==> src/rtl/end_screen_ctrl.sv <==
`default_nettype none
//============================================================================
// Module      : end_screen_ctrl
// Description : End-of-game overlay sequencer. It latches a LOSE or WIN
//               outcome from the snake logic and freezes gameplay while the
//               end screen is shown. The GAME OVER / YOU WIN overlay enables
//               blink on frame ticks. After a hold-off period, a fresh press
//               of the restart button generates a one-cycle restart pulse.
// Ports       : pclk         - pixel clock
//               rst          - asynchronous reset, active-high
//               vsync_in     - vsync; each rising edge is one frame tick
//               collision    - snake hit wall/self (level or pulse)
//               win          - snake reached max length (level or pulse)
//               restart_btn  - synchronized, debounced button level
//               game_over    - GAME OVER overlay enable (blink-gated)
//               victory      - YOU WIN overlay enable (blink-gated)
//               game_frozen  - halts snake movement and food generation
//               game_restart - one-cycle pulse to reinitialize the game
//               state        - current state code (debug/LED)
// Revision    : 1.0 - initial release
//============================================================================
module end_screen_ctrl #(
    parameter int BLINK_FRAMES   = 30,
    parameter int HOLDOFF_FRAMES = 60,
    parameter int CNT_W          = 8
) (
    input  logic       pclk,
    input  logic       rst,
    input  logic       vsync_in,
    input  logic       collision,
    input  logic       win,
    input  logic       restart_btn,
    output logic       game_over,
    output logic       victory,
    output logic       game_frozen,
    output logic       game_restart,
    output logic [1:0] state
);

    typedef enum logic [1:0] {
        S_PLAY    = 2'd0,
        S_LOSE    = 2'd1,
        S_WIN     = 2'd2,
        S_RESTART = 2'd3
    } state_t;

    // A blink period of zero means the overlay stays steadily on.
    localparam bit              C_BLINK_EN   = (BLINK_FRAMES > 0);
    localparam logic [CNT_W-1:0] C_BLINK_LAST = C_BLINK_EN ? CNT_W'(BLINK_FRAMES - 1) : '0;
    localparam logic [CNT_W-1:0] C_HOLDOFF    = CNT_W'(HOLDOFF_FRAMES);

    state_t             r_state;
    logic               r_vsync_d;
    logic               r_btn_d;
    logic [CNT_W-1:0]   r_blink_cnt;
    logic [CNT_W-1:0]   r_hold_cnt;
    logic               r_phase;

    state_t             w_state_nx;
    logic [CNT_W-1:0]   w_blink_nx;
    logic [CNT_W-1:0]   w_hold_nx;
    logic               w_phase_nx;
    logic               w_tick;
    logic               w_btn_rise;
    logic               w_ready;

    assign w_tick     = vsync_in & ~r_vsync_d;
    assign w_btn_rise = restart_btn & ~r_btn_d;
    assign w_ready    = (r_hold_cnt == C_HOLDOFF);

    always_comb begin
        w_state_nx = r_state;
        w_blink_nx = r_blink_cnt;
        w_hold_nx  = r_hold_cnt;
        w_phase_nx = r_phase;

        case (r_state)
            S_PLAY: begin
                // Collision wins a tie with the win event. The counters are
                // cleared here so that a tick in the entry cycle is not counted.
                if (collision || win) begin
                    w_state_nx = collision ? S_LOSE : S_WIN;
                    w_blink_nx = '0;
                    w_hold_nx  = '0;
                    w_phase_nx = 1'b1;
                end
            end

            S_LOSE, S_WIN: begin
                if (w_tick) begin
                    if (C_BLINK_EN) begin
                        if (r_blink_cnt == C_BLINK_LAST) begin
                            w_phase_nx = ~r_phase;
                            w_blink_nx = '0;
                        end else begin
                            w_blink_nx = r_blink_cnt + 1'b1;
                        end
                    end
                    if (!w_ready) begin
                        w_hold_nx = r_hold_cnt + 1'b1;
                    end
                end
                // Only a fresh rising edge is accepted, so a button that was
                // already held before the hold-off expired never fires. Edges
                // seen before then are simply dropped.
                if (w_ready && w_btn_rise) begin
                    w_state_nx = S_RESTART;
                end
            end

            default: begin
                w_state_nx = S_PLAY;
            end
        endcase
    end

    // Outputs are decoded from the next-state values. This gives registered
    // Moore outputs that respond on the first cycle after an event.
    always_ff @(posedge pclk or posedge rst) begin
        if (rst) begin
            r_state      <= S_PLAY;
            r_vsync_d    <= 1'b0;
            r_btn_d      <= 1'b0;
            r_blink_cnt  <= '0;
            r_hold_cnt   <= '0;
            r_phase      <= 1'b0;
            game_over    <= 1'b0;
            victory      <= 1'b0;
            game_frozen  <= 1'b0;
            game_restart <= 1'b0;
        end else begin
            r_state      <= w_state_nx;
            r_vsync_d    <= vsync_in;
            r_btn_d      <= restart_btn;
            r_blink_cnt  <= w_blink_nx;
            r_hold_cnt   <= w_hold_nx;
            r_phase      <= w_phase_nx;
            game_over    <= (w_state_nx == S_LOSE) & w_phase_nx;
            victory      <= (w_state_nx == S_WIN) & w_phase_nx;
            game_frozen  <= (w_state_nx != S_PLAY);
            game_restart <= (w_state_nx == S_RESTART);
        end
    end

    assign state = r_state;

endmodule
`default_nettype wire

==> config.mk <==
export PLATFORM = asap7
export DESIGN_NAME = end_screen_ctrl
export DESIGN_NICKNAME = d
export VERILOG_FILES = /design/src/rtl/end_screen_ctrl.sv
export SDC_FILE = /design/constraint.sdc
export NUM_CORES = 1
export LEC_CHECK = 0
export ABC_AREA = 1
export BUFFER_PORTS_ARGS = -buffer_cell BUFx4_ASAP7_75t_R
export CORE_AREA = 2 2 9.4 9.6
export CORNER = TC
export CTS_CLUSTER_SIZE = 14
export DETAILED_ROUTE_END_ITERATION = 8
export DIE_AREA = 0 0 11.4 11.6
export MAX_ROUTING_LAYER = M5
export PLACE_DENSITY = 0.72
export SLEW_MARGIN = 5
export SYNTH_ARGS = -nofsm -noshare
export SYNTH_HDL_FRONTEND = slang
export SYNTH_SLANG_ARGS = --single-unit
==> constraint.sdc <==
# times in ps, capacitances in fF
create_clock -name pclk -period 260 [get_ports pclk]
set_clock_uncertainty 15 [all_clocks]
set_input_delay 26 -clock pclk [delete_from_list [all_inputs] [get_ports pclk]]
set_output_delay 26 -clock pclk [all_outputs]
set_load 10 [all_outputs]
==> impl_table.tex, run 1 <==
\begin{tabular}{lr}
\hline
Metric & Value \\
\hline
\multicolumn{2}{l}{\textbf{Yosys}} \\
\quad Ranking of synthesized cells by instance count & INVx1 (35), DFFASRHQNx1 (25), OAI21x1 (25) \\
\quad Yosys warning total & 1 \\
\quad Number of different library cells in the post-synthesis netlist & 22 \\
\quad Leading area contributor after synthesis & DFFASRHQNx1 \\
\quad Share of synthesized area occupied by flip-flops and latches & 0.400 \\
\quad Share of the synthesized area in the top cell type & 0.400 \\
\quad Syn Area/Cell & 0.132 sq um \\
\quad FFs w/ async S/R, synth & 1.00 \\
\quad Synthesized instance count & 179 \\
\quad Number of synthesized register bits & 25 \\
\quad Post-synthesis instance area & 23.7 sq um \\
\quad Dominant cells by area after synthesis & DFFASRHQNx1 (40\%), OAI21x1 (12\%), NAND2x1 (8.1\%), INVx1 (6.5\%), NOR2x1 (6.3\%) \\
\quad Most frequent cell after synthesis & INVx1 \\
\quad Main synth FF type & DFFASRHQNx1 \\
\multicolumn{2}{l}{\textbf{Power and ir drop}} \\
\quad Pwr Total & 0.000416 W \\
\quad Leakage power & 23.7 nW \\
\quad Power per Cell Area & 13900 nW/um\^{}2 \\
\quad Max rail drop VDD & 4000 uV \\
\multicolumn{2}{l}{\textbf{Routing}} \\
\quad First-pass detailed-route iteration total & 2 \\
\quad M3 layer wire length in the routed design & 195 microns \\
\quad Residual antenna-violating net count after detailed routing & 0 \\
\quad Vias per cell & 5.44 \\
\quad Starting DRC count in detailed routing & 13 \\
\quad Number of design rule violations left after detail routing & 0 \\
\quad Via Count & 1621 \\
\quad Total wire length after detailed routing & 385 microns \\
\quad Length of routed wiring on M2 & 159 microns \\
\quad Wirelength per Cell & 1.29 microns \\
\quad Routed length on M4 & 22 microns \\
\multicolumn{2}{l}{\textbf{Finish}} \\
\quad Area Overhead vs Synth & 26.5\% \\
\quad Post-layout net count & 251 \\
\quad Fraction of final layout cells with drive strength greater than 1 & 0.283 \\
\quad Number of diodes & 0 \\
\multicolumn{2}{l}{\textbf{Floorplan}} \\
\quad Horizontal extent of the die & 11.4 microns \\
\quad Floorplan Core Area & 53.5 sq um \\
\quad Count of pins on the block boundary & 12 \\
\quad Site Rows & 27 \\
\quad Full die area & 132 sq um \\
\quad Die Ht & 11.6 microns \\
\quad Initial core utilization & 0.443 \\
\multicolumn{2}{l}{\textbf{CTS}} \\
\quad Clock latency on the worst-skew pair & 50 ps \\
\quad Clk buf depth & 2 \\
\quad TritonCTS clock tree & built \\
\quad Number of sinks on the clock net & 25 \\
\quad H-tree levels & 1 \\
\quad Clock buffers created by TritonCTS & 3 \\
\quad Cell chosen for the clock root & BUFx2 \\
\quad Clock slew seen by the registers of the worst setup and hold paths & 42 ps \\
\multicolumn{2}{l}{\textbf{Place}} \\
\quad Quantity of I/O buffers inserted on ports & 11 \\
\quad Routability congestion estimate & 0.593 \\
\quad Post-DP HPWL & 301 microns \\
\multicolumn{2}{l}{\textbf{Worst setup path}} \\
\quad CP peak stage delay & 78 ps \\
\quad Worst path slowest cell & DFFASRHQNx1 \\
\quad Kind of capture point of the worst setup path & register \\
\quad Crit path buf inv count & 0 \\
\quad Sort of element at the start of the critical path & register \\
\quad Dominant delay contributor by cell family on the critical path & flip-flops \\
\quad Critical-path cell list & XOR2x2, AOI21x1, OR2x2, OAI21x1 \\
\quad Worst EP required & 277 ps \\
\quad Critical path fanouts, max & 8 \\
\quad Crit Path Class & register to register \\
\quad Worst Path Arrival & 271 ps \\
\multicolumn{2}{l}{\textbf{STA}} \\
\quad RSZ-0062 raised after global routing & true \\
\quad Max-slew violation count & 0 \\
\quad Peak Freq & 3940 MHz \\
\quad WHS & 3.99 ps \\
\quad Setup violators final & 0 \\
\quad Crit share post-route & 0.977 \\
\quad Slew headroom & 0.758 \\
\quad Final critical-path required period & 254 ps \\
\quad Hold violation count in the final report & 0 \\
\quad Worst Tran Pin Value & 77.4 ps \\
\multicolumn{2}{l}{\textbf{GRT}} \\
\quad Total routing resource utilization after global routing & 0.0479 \\
\quad Via count of the first global-routing pass & 1549 \\
\quad Global route total overflow & 0 \\
\quad Largest net degree at the start of global routing & 26 \\
\quad Wire length of the first global-routing pass & 670 microns \\
\multicolumn{2}{l}{\textbf{Run status}} \\
\quad Run status & finished clean \\
\multicolumn{2}{l}{\textbf{Min path}} \\
\quad Path type of the worst min-delay path & input port to register \\
\multicolumn{2}{l}{\textbf{Run}} \\
\quad Max-cap violations & 0 \\
\hline
\end{tabular}
## logic make-up after synthesis
group,Yosys count,share of synthesized area
other,1,0.00185
and+or+nand+nor,69,0.288
buffers and inverters,39,0.0861
DFF,25,0.400
xor gates and xnor gates,5,0.0338
AOI/OAI and AO/OA,40,0.190
## area by class of cell
class | instances | area (sq um)
multi-input combinational | 114 | 12.3
tie | 25 | 1.09
inverter | 35 | 1.57
fill | 284 | 23.5
timing repair buffer | 41 | 3.72
tap | 54 | 1.57
clock buffer | 4 | 0.292
sequential | 25 | 9.48
## path summary, 6_finish.rpt
check                              start              to  slack (ps)  depth (start not counted)
min in group asynchronous            rst  r_blink_cnt[7]           8                          4
min reg2reg                r_hold_cnt[5]   r_hold_cnt[5]          55                          3
max                             state[1]   r_hold_cnt[6]           6                          4
max reg2reg                     state[1]   r_hold_cnt[6]           6                          4
max in group asynchronous            rst   r_hold_cnt[2]         196                          4
min                            collision        state[0]           4                          4
## repair_timing
action	4_1_cts	5_1_grt
endpoints found under the hold margin	27	0
endpoints found under the setup margin	0	5
resized for setup	0	1
setup buffers	0	2
hold buffers	7	0
## cells in the final DEF, fill, tap and decap left out
| cell | count |
|---|---|
| INVx1 | 32 |
| OAI21x1 | 25 |
| DFFASRHQNx1 | 25 |
| TIEHIx1 | 25 |
| BUFx3 | 22 |
| NAND2x1 | 20 |
| NOR2x1 | 17 |
| BUFx2 | 11 |
| BUFx4 | 10 |
| AND2x2 | 8 |
| NAND3x1 | 6 |
| AO21x1 | 6 |
| XOR2x2 | 5 |
| AOI21x1 | 5 |
| OR3x1 | 5 |
| NAND2x2 | 4 |
| AND3x1 | 3 |
| NOR3x1 | 3 |
| OA21x2 | 3 |
| INVx2 | 3 |
| OR2x2 | 1 |
| AOI211x1 | 1 |
| AND4x1 | 1 |
| OR4x1 | 1 |
| BUFx4f | 1 |
| BUFx6f | 1 |
## stage by stage
stage	setup TNS, ps	util	setup slack (ps)	std cells	instance area [sq um]
CTS	0	0.557	6.20	296	29.8
global placement	0	0.542	10.4	285	29.0
floorplan	-176	-	-17.7	203	24.9
global route	-3.87	0.560	-1.63	298	30.0
finish	0	0.560	5.91	298	30.0
detailed placement	0	0.542	6.52	285	29.0
## worst reg2reg max path, stage by stage, from the launching register on
cell and delay (ps):
DFFASRHQNx1 78, XOR2x2 55, AOI21x1 23, OR2x2 45, OAI21x1 21
## flip-flops by register name, summed over array words and instances, names as in the netlist
name	flops
victory	1
state	2
r_hold_cnt	8
game_restart	1
game_over	1
r_btn_d	1
r_phase	1
r_blink_cnt	8
r_vsync_d	1
game_frozen	1
## routing by layer
layer	global-route usage	part of all wire
M5	0.00828	0.018
M4	0.0129	0.057
M7	-	0
M6	-	0
M2	0.0797	0.41
M3	0.0767	0.51
## power breakdown
group | switching, W | leakage (nW) | internal (W)
clock network | 0.0000344 | 0.273 | 0.0000158
registers | 0.0000247 | 4.14 | 0.000132
logic | 0.000114 | 19.3 | 0.0000954
total | 0.000173 | 23.7 | 0.000243
No activity file was read; power rests on OpenSTA's default activity.
==> run 2, diff against run 1 <==
--- a/config.mk
+++ b/config.mk
@@ -5,15 +5,14 @@
 export SDC_FILE = /design/constraint.sdc
 export NUM_CORES = 1
 export LEC_CHECK = 0
-export ABC_AREA = 1
 export BUFFER_PORTS_ARGS = -buffer_cell BUFx4_ASAP7_75t_R
-export CORE_AREA = 2 2 9.4 9.6
+export CORE_AREA = 2 2 8.9 9.1
 export CORNER = TC
 export CTS_CLUSTER_SIZE = 14
 export DETAILED_ROUTE_END_ITERATION = 8
-export DIE_AREA = 0 0 11.4 11.6
+export DIE_AREA = 0 0 10.9 11.1
 export MAX_ROUTING_LAYER = M5
-export PLACE_DENSITY = 0.72
+export PLACE_DENSITY = 0.73
 export SLEW_MARGIN = 5
 export SYNTH_ARGS = -nofsm -noshare
 export SYNTH_HDL_FRONTEND = slang
==> impl_table.tex, run 2 <==
\begin{tabular}{lr}
\hline
Metric & Value \\
\hline
\multicolumn{2}{l}{\textbf{Yosys}} \\
\quad Post-synthesis adder-cell area fraction & 0 \\
\quad Compound-gate portion of the synthesized area & 0.241 \\
\quad Simple-gate share of the synthesized area & 0.221 \\
\quad Number of synthesized register bits & 25 \\
\quad Dominant cells by area after synthesis & DFFASRHQNx1 (46\%), OAI21x1 (7.4\%), OA211x2 (5.7\%), AO21x1 (4.7\%), OR3x1 (4.7\%) \\
\quad FFs w/ async S/R, synth & 1.00 \\
\quad Share of the synthesized area in the top cell type & 0.460 \\
\quad XOR/XNOR share of the synthesized area & 0.00778 \\
\quad Combinational family with the most area after synthesis & compound AO/OA/AOI/OAI gates \\
\quad Post-synthesis instance area & 20.6 sq um \\
\quad Syn Area/Cell & 0.145 sq um \\
\quad Synthesized instance count & 142 \\
\quad Ranking of synthesized cells by instance count & DFFASRHQNx1 (25), INVx1 (17), OAI21x1 (13) \\
\quad Most frequent cell after synthesis & DFFASRHQNx1 \\
\quad Number of different library cells in the post-synthesis netlist & 26 \\
\quad Yosys warning total & 1 \\
\quad Leading area contributor after synthesis & DFFASRHQNx1 \\
\quad Main synth FF type & DFFASRHQNx1 \\
\quad Share of synthesized area occupied by flip-flops and latches & 0.460 \\
\multicolumn{2}{l}{\textbf{Worst setup path}} \\
\quad Crit Path Class & register to register \\
\quad Reg-to-reg critical path endpoint & victory \\
\quad Setup slack of the worst register-to-register path & 1 ps \\
\quad WP depth & 4 \\
\quad Worst Path Arrival & 291 ps \\
\quad Kind of capture point of the worst setup path & register \\
\quad CP peak stage delay & 80 ps \\
\quad Crit path buf inv count & 0 \\
\quad Critical Path Sink & victory \\
\quad Worst reg2reg path startpoint & r\_hold\_cnt[3] \\
\quad Cells on worst reg2reg path & 4 \\
\quad Origin of the worst setup path & r\_hold\_cnt[3] \\
\quad Dominant delay contributor by cell family on the critical path & simple AND/OR/NAND/NOR gates \\
\quad Critical-path cell list & OR4x1, OR4x1, OA211x2, OA211x2 \\
\quad Worst path slowest cell & DFFASRHQNx1 \\
\quad Worst EP required & 292 ps \\
\quad Sort of element at the start of the critical path & register \\
\quad Critical path fanouts, max & 4 \\
\multicolumn{2}{l}{\textbf{Routing}} \\
\quad First-pass detailed-route iteration total & 4 \\
\quad Via Count & 1498 \\
\quad Residual antenna-violating net count after detailed routing & 0 \\
\quad Total wire length after detailed routing & 382 microns \\
\quad Wirelength per Cell & 1.53 microns \\
\quad Starting DRC count in detailed routing & 31 \\
\quad Number of design rule violations left after detail routing & 0 \\
\quad Vias per cell & 6.02 \\
\multicolumn{2}{l}{\textbf{Run status}} \\
\quad Run status & finished clean \\
\multicolumn{2}{l}{\textbf{CTS}} \\
\quad TritonCTS clock tree & built \\
\quad Cell chosen for the clock root & BUFx2 \\
\quad H-tree levels & 1 \\
\quad Clock buffers created by TritonCTS & 3 \\
\quad Number of sinks on the clock net & 25 \\
\quad Clk buf depth & 2 \\
\quad Clock latency on the worst-skew pair & 50 ps \\
\quad Clock slew seen by the registers of the worst setup and hold paths & 42 ps \\
\multicolumn{2}{l}{\textbf{Place}} \\
\quad Quantity of I/O buffers inserted on ports & 11 \\
\quad Cell Count Post-Placement & 234 \\
\quad Post-DP HPWL & 301 microns \\
\quad Routability congestion estimate & 0.572 \\
\multicolumn{2}{l}{\textbf{GRT}} \\
\quad Global route total overflow & 0 \\
\quad Total routing resource utilization after global routing & 0.0519 \\
\quad Largest net degree at the start of global routing & 15 \\
\quad Wire length of the first global-routing pass & 650 microns \\
\quad Via count of the first global-routing pass & 1470 \\
\multicolumn{2}{l}{\textbf{STA}} \\
\quad Final critical-path required period & 259 ps \\
\quad Max-slew violation count & 0 \\
\quad Worst Tran Pin Value & 107 ps \\
\quad Crit share post-route & 0.996 \\
\quad Hold violation count in the final report & 0 \\
\quad Peak Freq & 3860 MHz \\
\quad Slew headroom & 0.666 \\
\quad Setup violators final & 0 \\
\quad Final-layout setup total negative slack & 0 ps \\
\quad RSZ-0062 raised after global routing & true \\
\multicolumn{2}{l}{\textbf{Finish}} \\
\quad Fraction of final layout cells with drive strength greater than 1 & 0.342 \\
\quad Area Overhead vs Synth & 26.0\% \\
\quad Number of diodes & 0 \\
\quad Most used cells in the layout excluding fill and tap cells & DFFASRHQNx1 (25), TIEHIx1 (25), INVx1 (17) \\
\quad Post-layout net count & 206 \\
\quad Final standard cell count with taps included and fillers excluded & 249 \\
\multicolumn{2}{l}{\textbf{Floorplan}} \\
\quad Horizontal extent of the die & 10.9 microns \\
\quad Full die area & 121 sq um \\
\quad Die Ht & 11.1 microns \\
\quad Count of pins on the block boundary & 12 \\
\quad Site Rows & 25 \\
\quad Floorplan Core Area & 45.9 sq um \\
\quad Initial core utilization & 0.449 \\
\multicolumn{2}{l}{\textbf{Power and ir drop}} \\
\quad Relative contribution of combinational cells to total power & 0.415 \\
\quad Max rail drop VDD & 2930 uV \\
\quad Power per Cell Area & 14000 nW/um\^{}2 \\
\quad Leakage power & 19.5 nW \\
\quad Share of total power in the clock network & 0.135 \\
\quad Switching portion of total power & 0.372 \\
\quad Internal power & 0.000228 W \\
\quad Part of the power in registers & 0.450 \\
\quad Sw power & 0.000135 W \\
\multicolumn{2}{l}{\textbf{Run}} \\
\quad Max-cap violations & 0 \\
\multicolumn{2}{l}{\textbf{Min path}} \\
\quad Path type of the worst min-delay path & input port to async pin \\
\hline
\end{tabular}
==> run 2: routing by layer <==
metal  global-route usage  routed length [microns]
M7                      -                        0
M5                 0.0130                       13
M2                 0.0911                      153
M6                      -                        0
M3                 0.0796                      194
M4                0.00913                       21
==> run 2: timing repair <==
| item | in CTS | in global routing |
|---|---|---|
| gates resized for setup | 0 | 1 |
| setup buffers | 0 | 3 |
| endpoints found under the hold margin | 15 | 0 |
| hold buffers | 8 | 0 |
| setup endpoints to repair | 0 | 6 |
==> run 2: how the worst min path moves through the flow <==
stage	start	endpoint	slack, ps	cells past startpoint
global placement	vsync_in	r_vsync_d	24	1
floorplan	restart_btn	r_btn_d	0.6	0
CTS	rst	r_phase	3	3
detailed placement	vsync_in	r_vsync_d	25	1
finish	rst	r_phase	1	3
global route	collision	state[0]	2	3
==> run 2: cell families (layout without fill, tap and decap cells) <==
group / Yosys count / in the layout
AND/OR/NAND/NOR: 49 / 49
AO/OA/AOI/OAI: 43 / 43
flip-flops: 25 / 25
buffers and inverters: 23 / 56
other: 1 / 25
XOR/XNOR: 1 / 1
==> run 2: tightest hold or removal path, delay by kind of cell <==
family	cells	cell delay, ps
buffers and inverters	3	82
==> run 2: through the flow <==
stage | cell area (sq um) | hold slack (ps) | setup WS [ps] | total power (W) | utilization
finish | 26.0 | 0.993 | 1.04 | 0.000363 | 0.565
global route | 26.0 | 2.42 | -1.27 | 0.000377 | 0.565
CTS | 25.7 | 2.68 | 2.12 | 0.000358 | 0.559
detailed placement | 24.8 | 24.5 | 9.14 | 0.000310 | 0.540
global placement | 24.8 | 24.2 | 11.7 | 0.000306 | 0.540
floorplan | 21.7 | 0.624 | -1.37 | 0.000274 | -
==> run 2: area by class of cell <==
| class | instances | area, sq um |
|---|---|---|
| Fill cell | 239 | 20.0 |
| Sequential cell | 25 | 9.48 |
| Tie cell | 25 | 1.09 |
| Inverter | 17 | 0.744 |
| Multi-Input combinational cell | 93 | 9.68 |
| Tap cell | 50 | 1.46 |
| Timing Repair Buffer | 35 | 3.22 |
| Clock buffer | 4 | 0.292 |
==> run 2: power by group through the flow <==
stage / registers, W / logic (W) / clock network (W)
detailed placement: 0.000168 / 0.000142 / 0
floorplan: 0.000164 / 0.000111 / 0
global placement: 0.000166 / 0.000139 / 0
CTS: 0.000164 / 0.000145 / 0.0000495
finish: 0.000163 / 0.000150 / 0.0000491
global route: 0.000166 / 0.000158 / 0.0000525
==> run 3, diff against run 2 <==
--- a/config.mk
+++ b/config.mk
@@ -6,11 +6,11 @@
 export NUM_CORES = 1
 export LEC_CHECK = 0
 export BUFFER_PORTS_ARGS = -buffer_cell BUFx4_ASAP7_75t_R
-export CORE_AREA = 2 2 8.9 9.1
+export CORE_AREA = 0.8 0.8 7.7 7.9
 export CORNER = TC
 export CTS_CLUSTER_SIZE = 14
 export DETAILED_ROUTE_END_ITERATION = 8
-export DIE_AREA = 0 0 10.9 11.1
+export DIE_AREA = 0 0 8.5 8.7
 export MAX_ROUTING_LAYER = M5
 export PLACE_DENSITY = 0.73
 export SLEW_MARGIN = 5
==> impl_table.tex, run 3 (synthesis gave the netlist of run 2 again) <==
\begin{tabular}{lr}
\hline
Metric & Value \\
\hline
\multicolumn{2}{l}{\textbf{Run status}} \\
\quad Run status & finished clean \\
\multicolumn{2}{l}{\textbf{Power and ir drop}} \\
\quad Leakage power & 20.6 nW \\
\quad Sw power & 0.000135 W \\
\quad Power per Cell Area & 13700 nW/um\^{}2 \\
\quad Part of the power in registers & 0.447 \\
\quad Switching portion of total power & 0.373 \\
\quad Share of total power in the clock network & 0.135 \\
\quad Internal power & 0.000227 W \\
\quad Relative contribution of combinational cells to total power & 0.418 \\
\quad Max rail drop VDD & 3280 uV \\
\multicolumn{2}{l}{\textbf{Floorplan}} \\
\quad Site Rows & 26 \\
\quad Count of pins on the block boundary & 12 \\
\quad Die Ht & 8.70 microns \\
\quad Initial core utilization & 0.428 \\
\quad Floorplan Core Area & 48.1 sq um \\
\quad Full die area & 74.0 sq um \\
\quad Horizontal extent of the die & 8.50 microns \\
\multicolumn{2}{l}{\textbf{Worst setup path}} \\
\quad Crit Path Class & register to register \\
\quad Kind of capture point of the worst setup path & register \\
\quad Critical path fanouts, max & 10 \\
\quad Sort of element at the start of the critical path & register \\
\quad Worst Path Arrival & 277 ps \\
\quad Worst EP required & 279 ps \\
\multicolumn{2}{l}{\textbf{Finish}} \\
\quad Area Overhead vs Synth & 28.9\% \\
\quad Fraction of final layout cells with drive strength greater than 1 & 0.356 \\
\quad Most used cells in the layout excluding fill and tap cells & DFFASRHQNx1 (25), TIEHIx1 (25), BUFx3 (20) \\
\quad Fill cells & 247 \\
\quad Final standard cell count with taps included and fillers excluded & 257 \\
\quad Post-layout net count & 212 \\
\quad Post-route cell area & 26.6 sq um \\
\quad Share of the core filled with cells in the final layout & 0.551 \\
\quad Number of diodes & 0 \\
\multicolumn{2}{l}{\textbf{STA}} \\
\quad Setup violators final & 0 \\
\quad Peak Freq & 3870 MHz \\
\quad Hold violation count in the final report & 0 \\
\quad Final critical-path required period & 258 ps \\
\quad RSZ-0062 raised after global routing & true \\
\quad Worst Tran Pin Value & 76.3 ps \\
\quad WHS & 4.89 ps \\
\quad Slew headroom & 0.762 \\
\quad Max-slew violation count & 0 \\
\quad Final worst setup slack & 1.77 ps \\
\quad Crit share post-route & 0.993 \\
\multicolumn{2}{l}{\textbf{GRT}} \\
\quad Via count of the first global-routing pass & 1414 \\
\quad Wire length of the first global-routing pass & 609 microns \\
\quad Total routing resource utilization after global routing & 0.0833 \\
\quad Largest net degree at the start of global routing & 26 \\
\quad Global route total overflow & 0 \\
\multicolumn{2}{l}{\textbf{CTS}} \\
\quad Clock latency on the worst-skew pair & 50 ps \\
\quad Number of sinks on the clock net & 25 \\
\quad Clock buffers created by TritonCTS & 3 \\
\quad H-tree levels & 1 \\
\quad Clk buf depth & 2 \\
\quad Cell chosen for the clock root & BUFx2 \\
\quad Clock slew seen by the registers of the worst setup and hold paths & 40 ps \\
\quad TritonCTS clock tree & built \\
\multicolumn{2}{l}{\textbf{Routing}} \\
\quad Total wire length after detailed routing & 371 microns \\
\quad Wirelength per Cell & 1.44 microns \\
\quad Via Count & 1592 \\
\quad First-pass detailed-route iteration total & 4 \\
\quad Residual antenna-violating net count after detailed routing & 0 \\
\quad Vias per cell & 6.19 \\
\quad Number of design rule violations left after detail routing & 0 \\
\quad Starting DRC count in detailed routing & 24 \\
\multicolumn{2}{l}{\textbf{Run}} \\
\quad Max-cap violations & 0 \\
\multicolumn{2}{l}{\textbf{Place}} \\
\quad Worst setup timing slack at the placement stage & 6.00 ps \\
\quad Cell Count Post-Placement & 238 \\
\quad Routability congestion estimate & 0.542 \\
\quad Quantity of I/O buffers inserted on ports & 11 \\
\quad Post-DP HPWL & 266 microns \\
\quad Area of placed instances & 25.0 sq um \\
\multicolumn{2}{l}{\textbf{Min path}} \\
\quad Path type of the worst min-delay path & input port to register \\
\hline
\end{tabular}
-- run 3: cell count changes in the layout (fill, tap and decap cells not counted) --
cell    previous run  this run
AO21x1            10        11
BUFx4             11        10
AO21x2             1         0
BUFx3             14        20
BUFx4f             0         1
-- run 3: worst paths after layout --
path                       cells after the start  slack, ps              to            from
hold / removal                                 3          5        state[0]       collision
max in group asynchronous                      4        193         r_btn_d             rst
min in group asynchronous                      4          8  r_blink_cnt[0]             rst
hold reg to reg                                2         54  r_blink_cnt[7]  r_blink_cnt[7]
setup / recovery                               5          2  r_blink_cnt[2]        state[1]
setup reg to reg                               5          2  r_blink_cnt[2]        state[1]
-- run 3: layout make-up --
| class | instances | area, sq um | share of cell area |
|---|---|---|---|
| clock buffer | 4 | 0.292 | 0.0110 |
| sequential | 25 | 9.48 | 0.357 |
| inverter | 17 | 0.744 | 0.0280 |
| timing repair buffer | 41 | 3.76 | 0.142 |
| tap | 52 | 1.52 | 0.0571 |
| tie | 25 | 1.09 | 0.0412 |
| multi-input combinational | 93 | 9.67 | 0.364 |
-- run 3: power groups by stage --
stage / logic [W] / registers, W / clock network (W)
finish: 0.000152 / 0.000162 / 0.0000490
detailed placement: 0.000143 / 0.000166 / 0
floorplan: 0.000111 / 0.000164 / 0
global placement: 0.000140 / 0.000165 / 0
global route: 0.000158 / 0.000165 / 0.0000529
CTS: 0.000146 / 0.000162 / 0.0000501
-- run 3: critical path: stages (launching register included) --
cell	delay [ps]
DFFASRHQNx1	78
OA211x2	53
AOI21x1	22
BUFx6f	26
OR3x1	22
AND3x1	27
-- run 3: timing repair --
action / 4_1_cts / 5_1_grt
hold buffers: 8 / 0
endpoints found under the hold margin: 28 / 0
gates resized for setup: 0 / 1
setup buffers: 0 / 7
setup endpoints to repair: 0 / 8
-- run 3: metrics by stage --
stage,setup TNS [ps],total power (W)
5_1_grt,-7.17,0.000376
3_3_place_gp,0,0.000305
6_report,0,0.000363
2_1_floorplan,-1.37,0.000274
4_1_cts,0,0.000358
3_5_place_dp,0,0.000309
-- run 3: metal layers --
metal  routed length [microns]  track usage
M4                          27       0.0152
M7                           0            -
M6                           0            -
M3                         201        0.137
M5                           6       0.0127
M2                         136        0.144
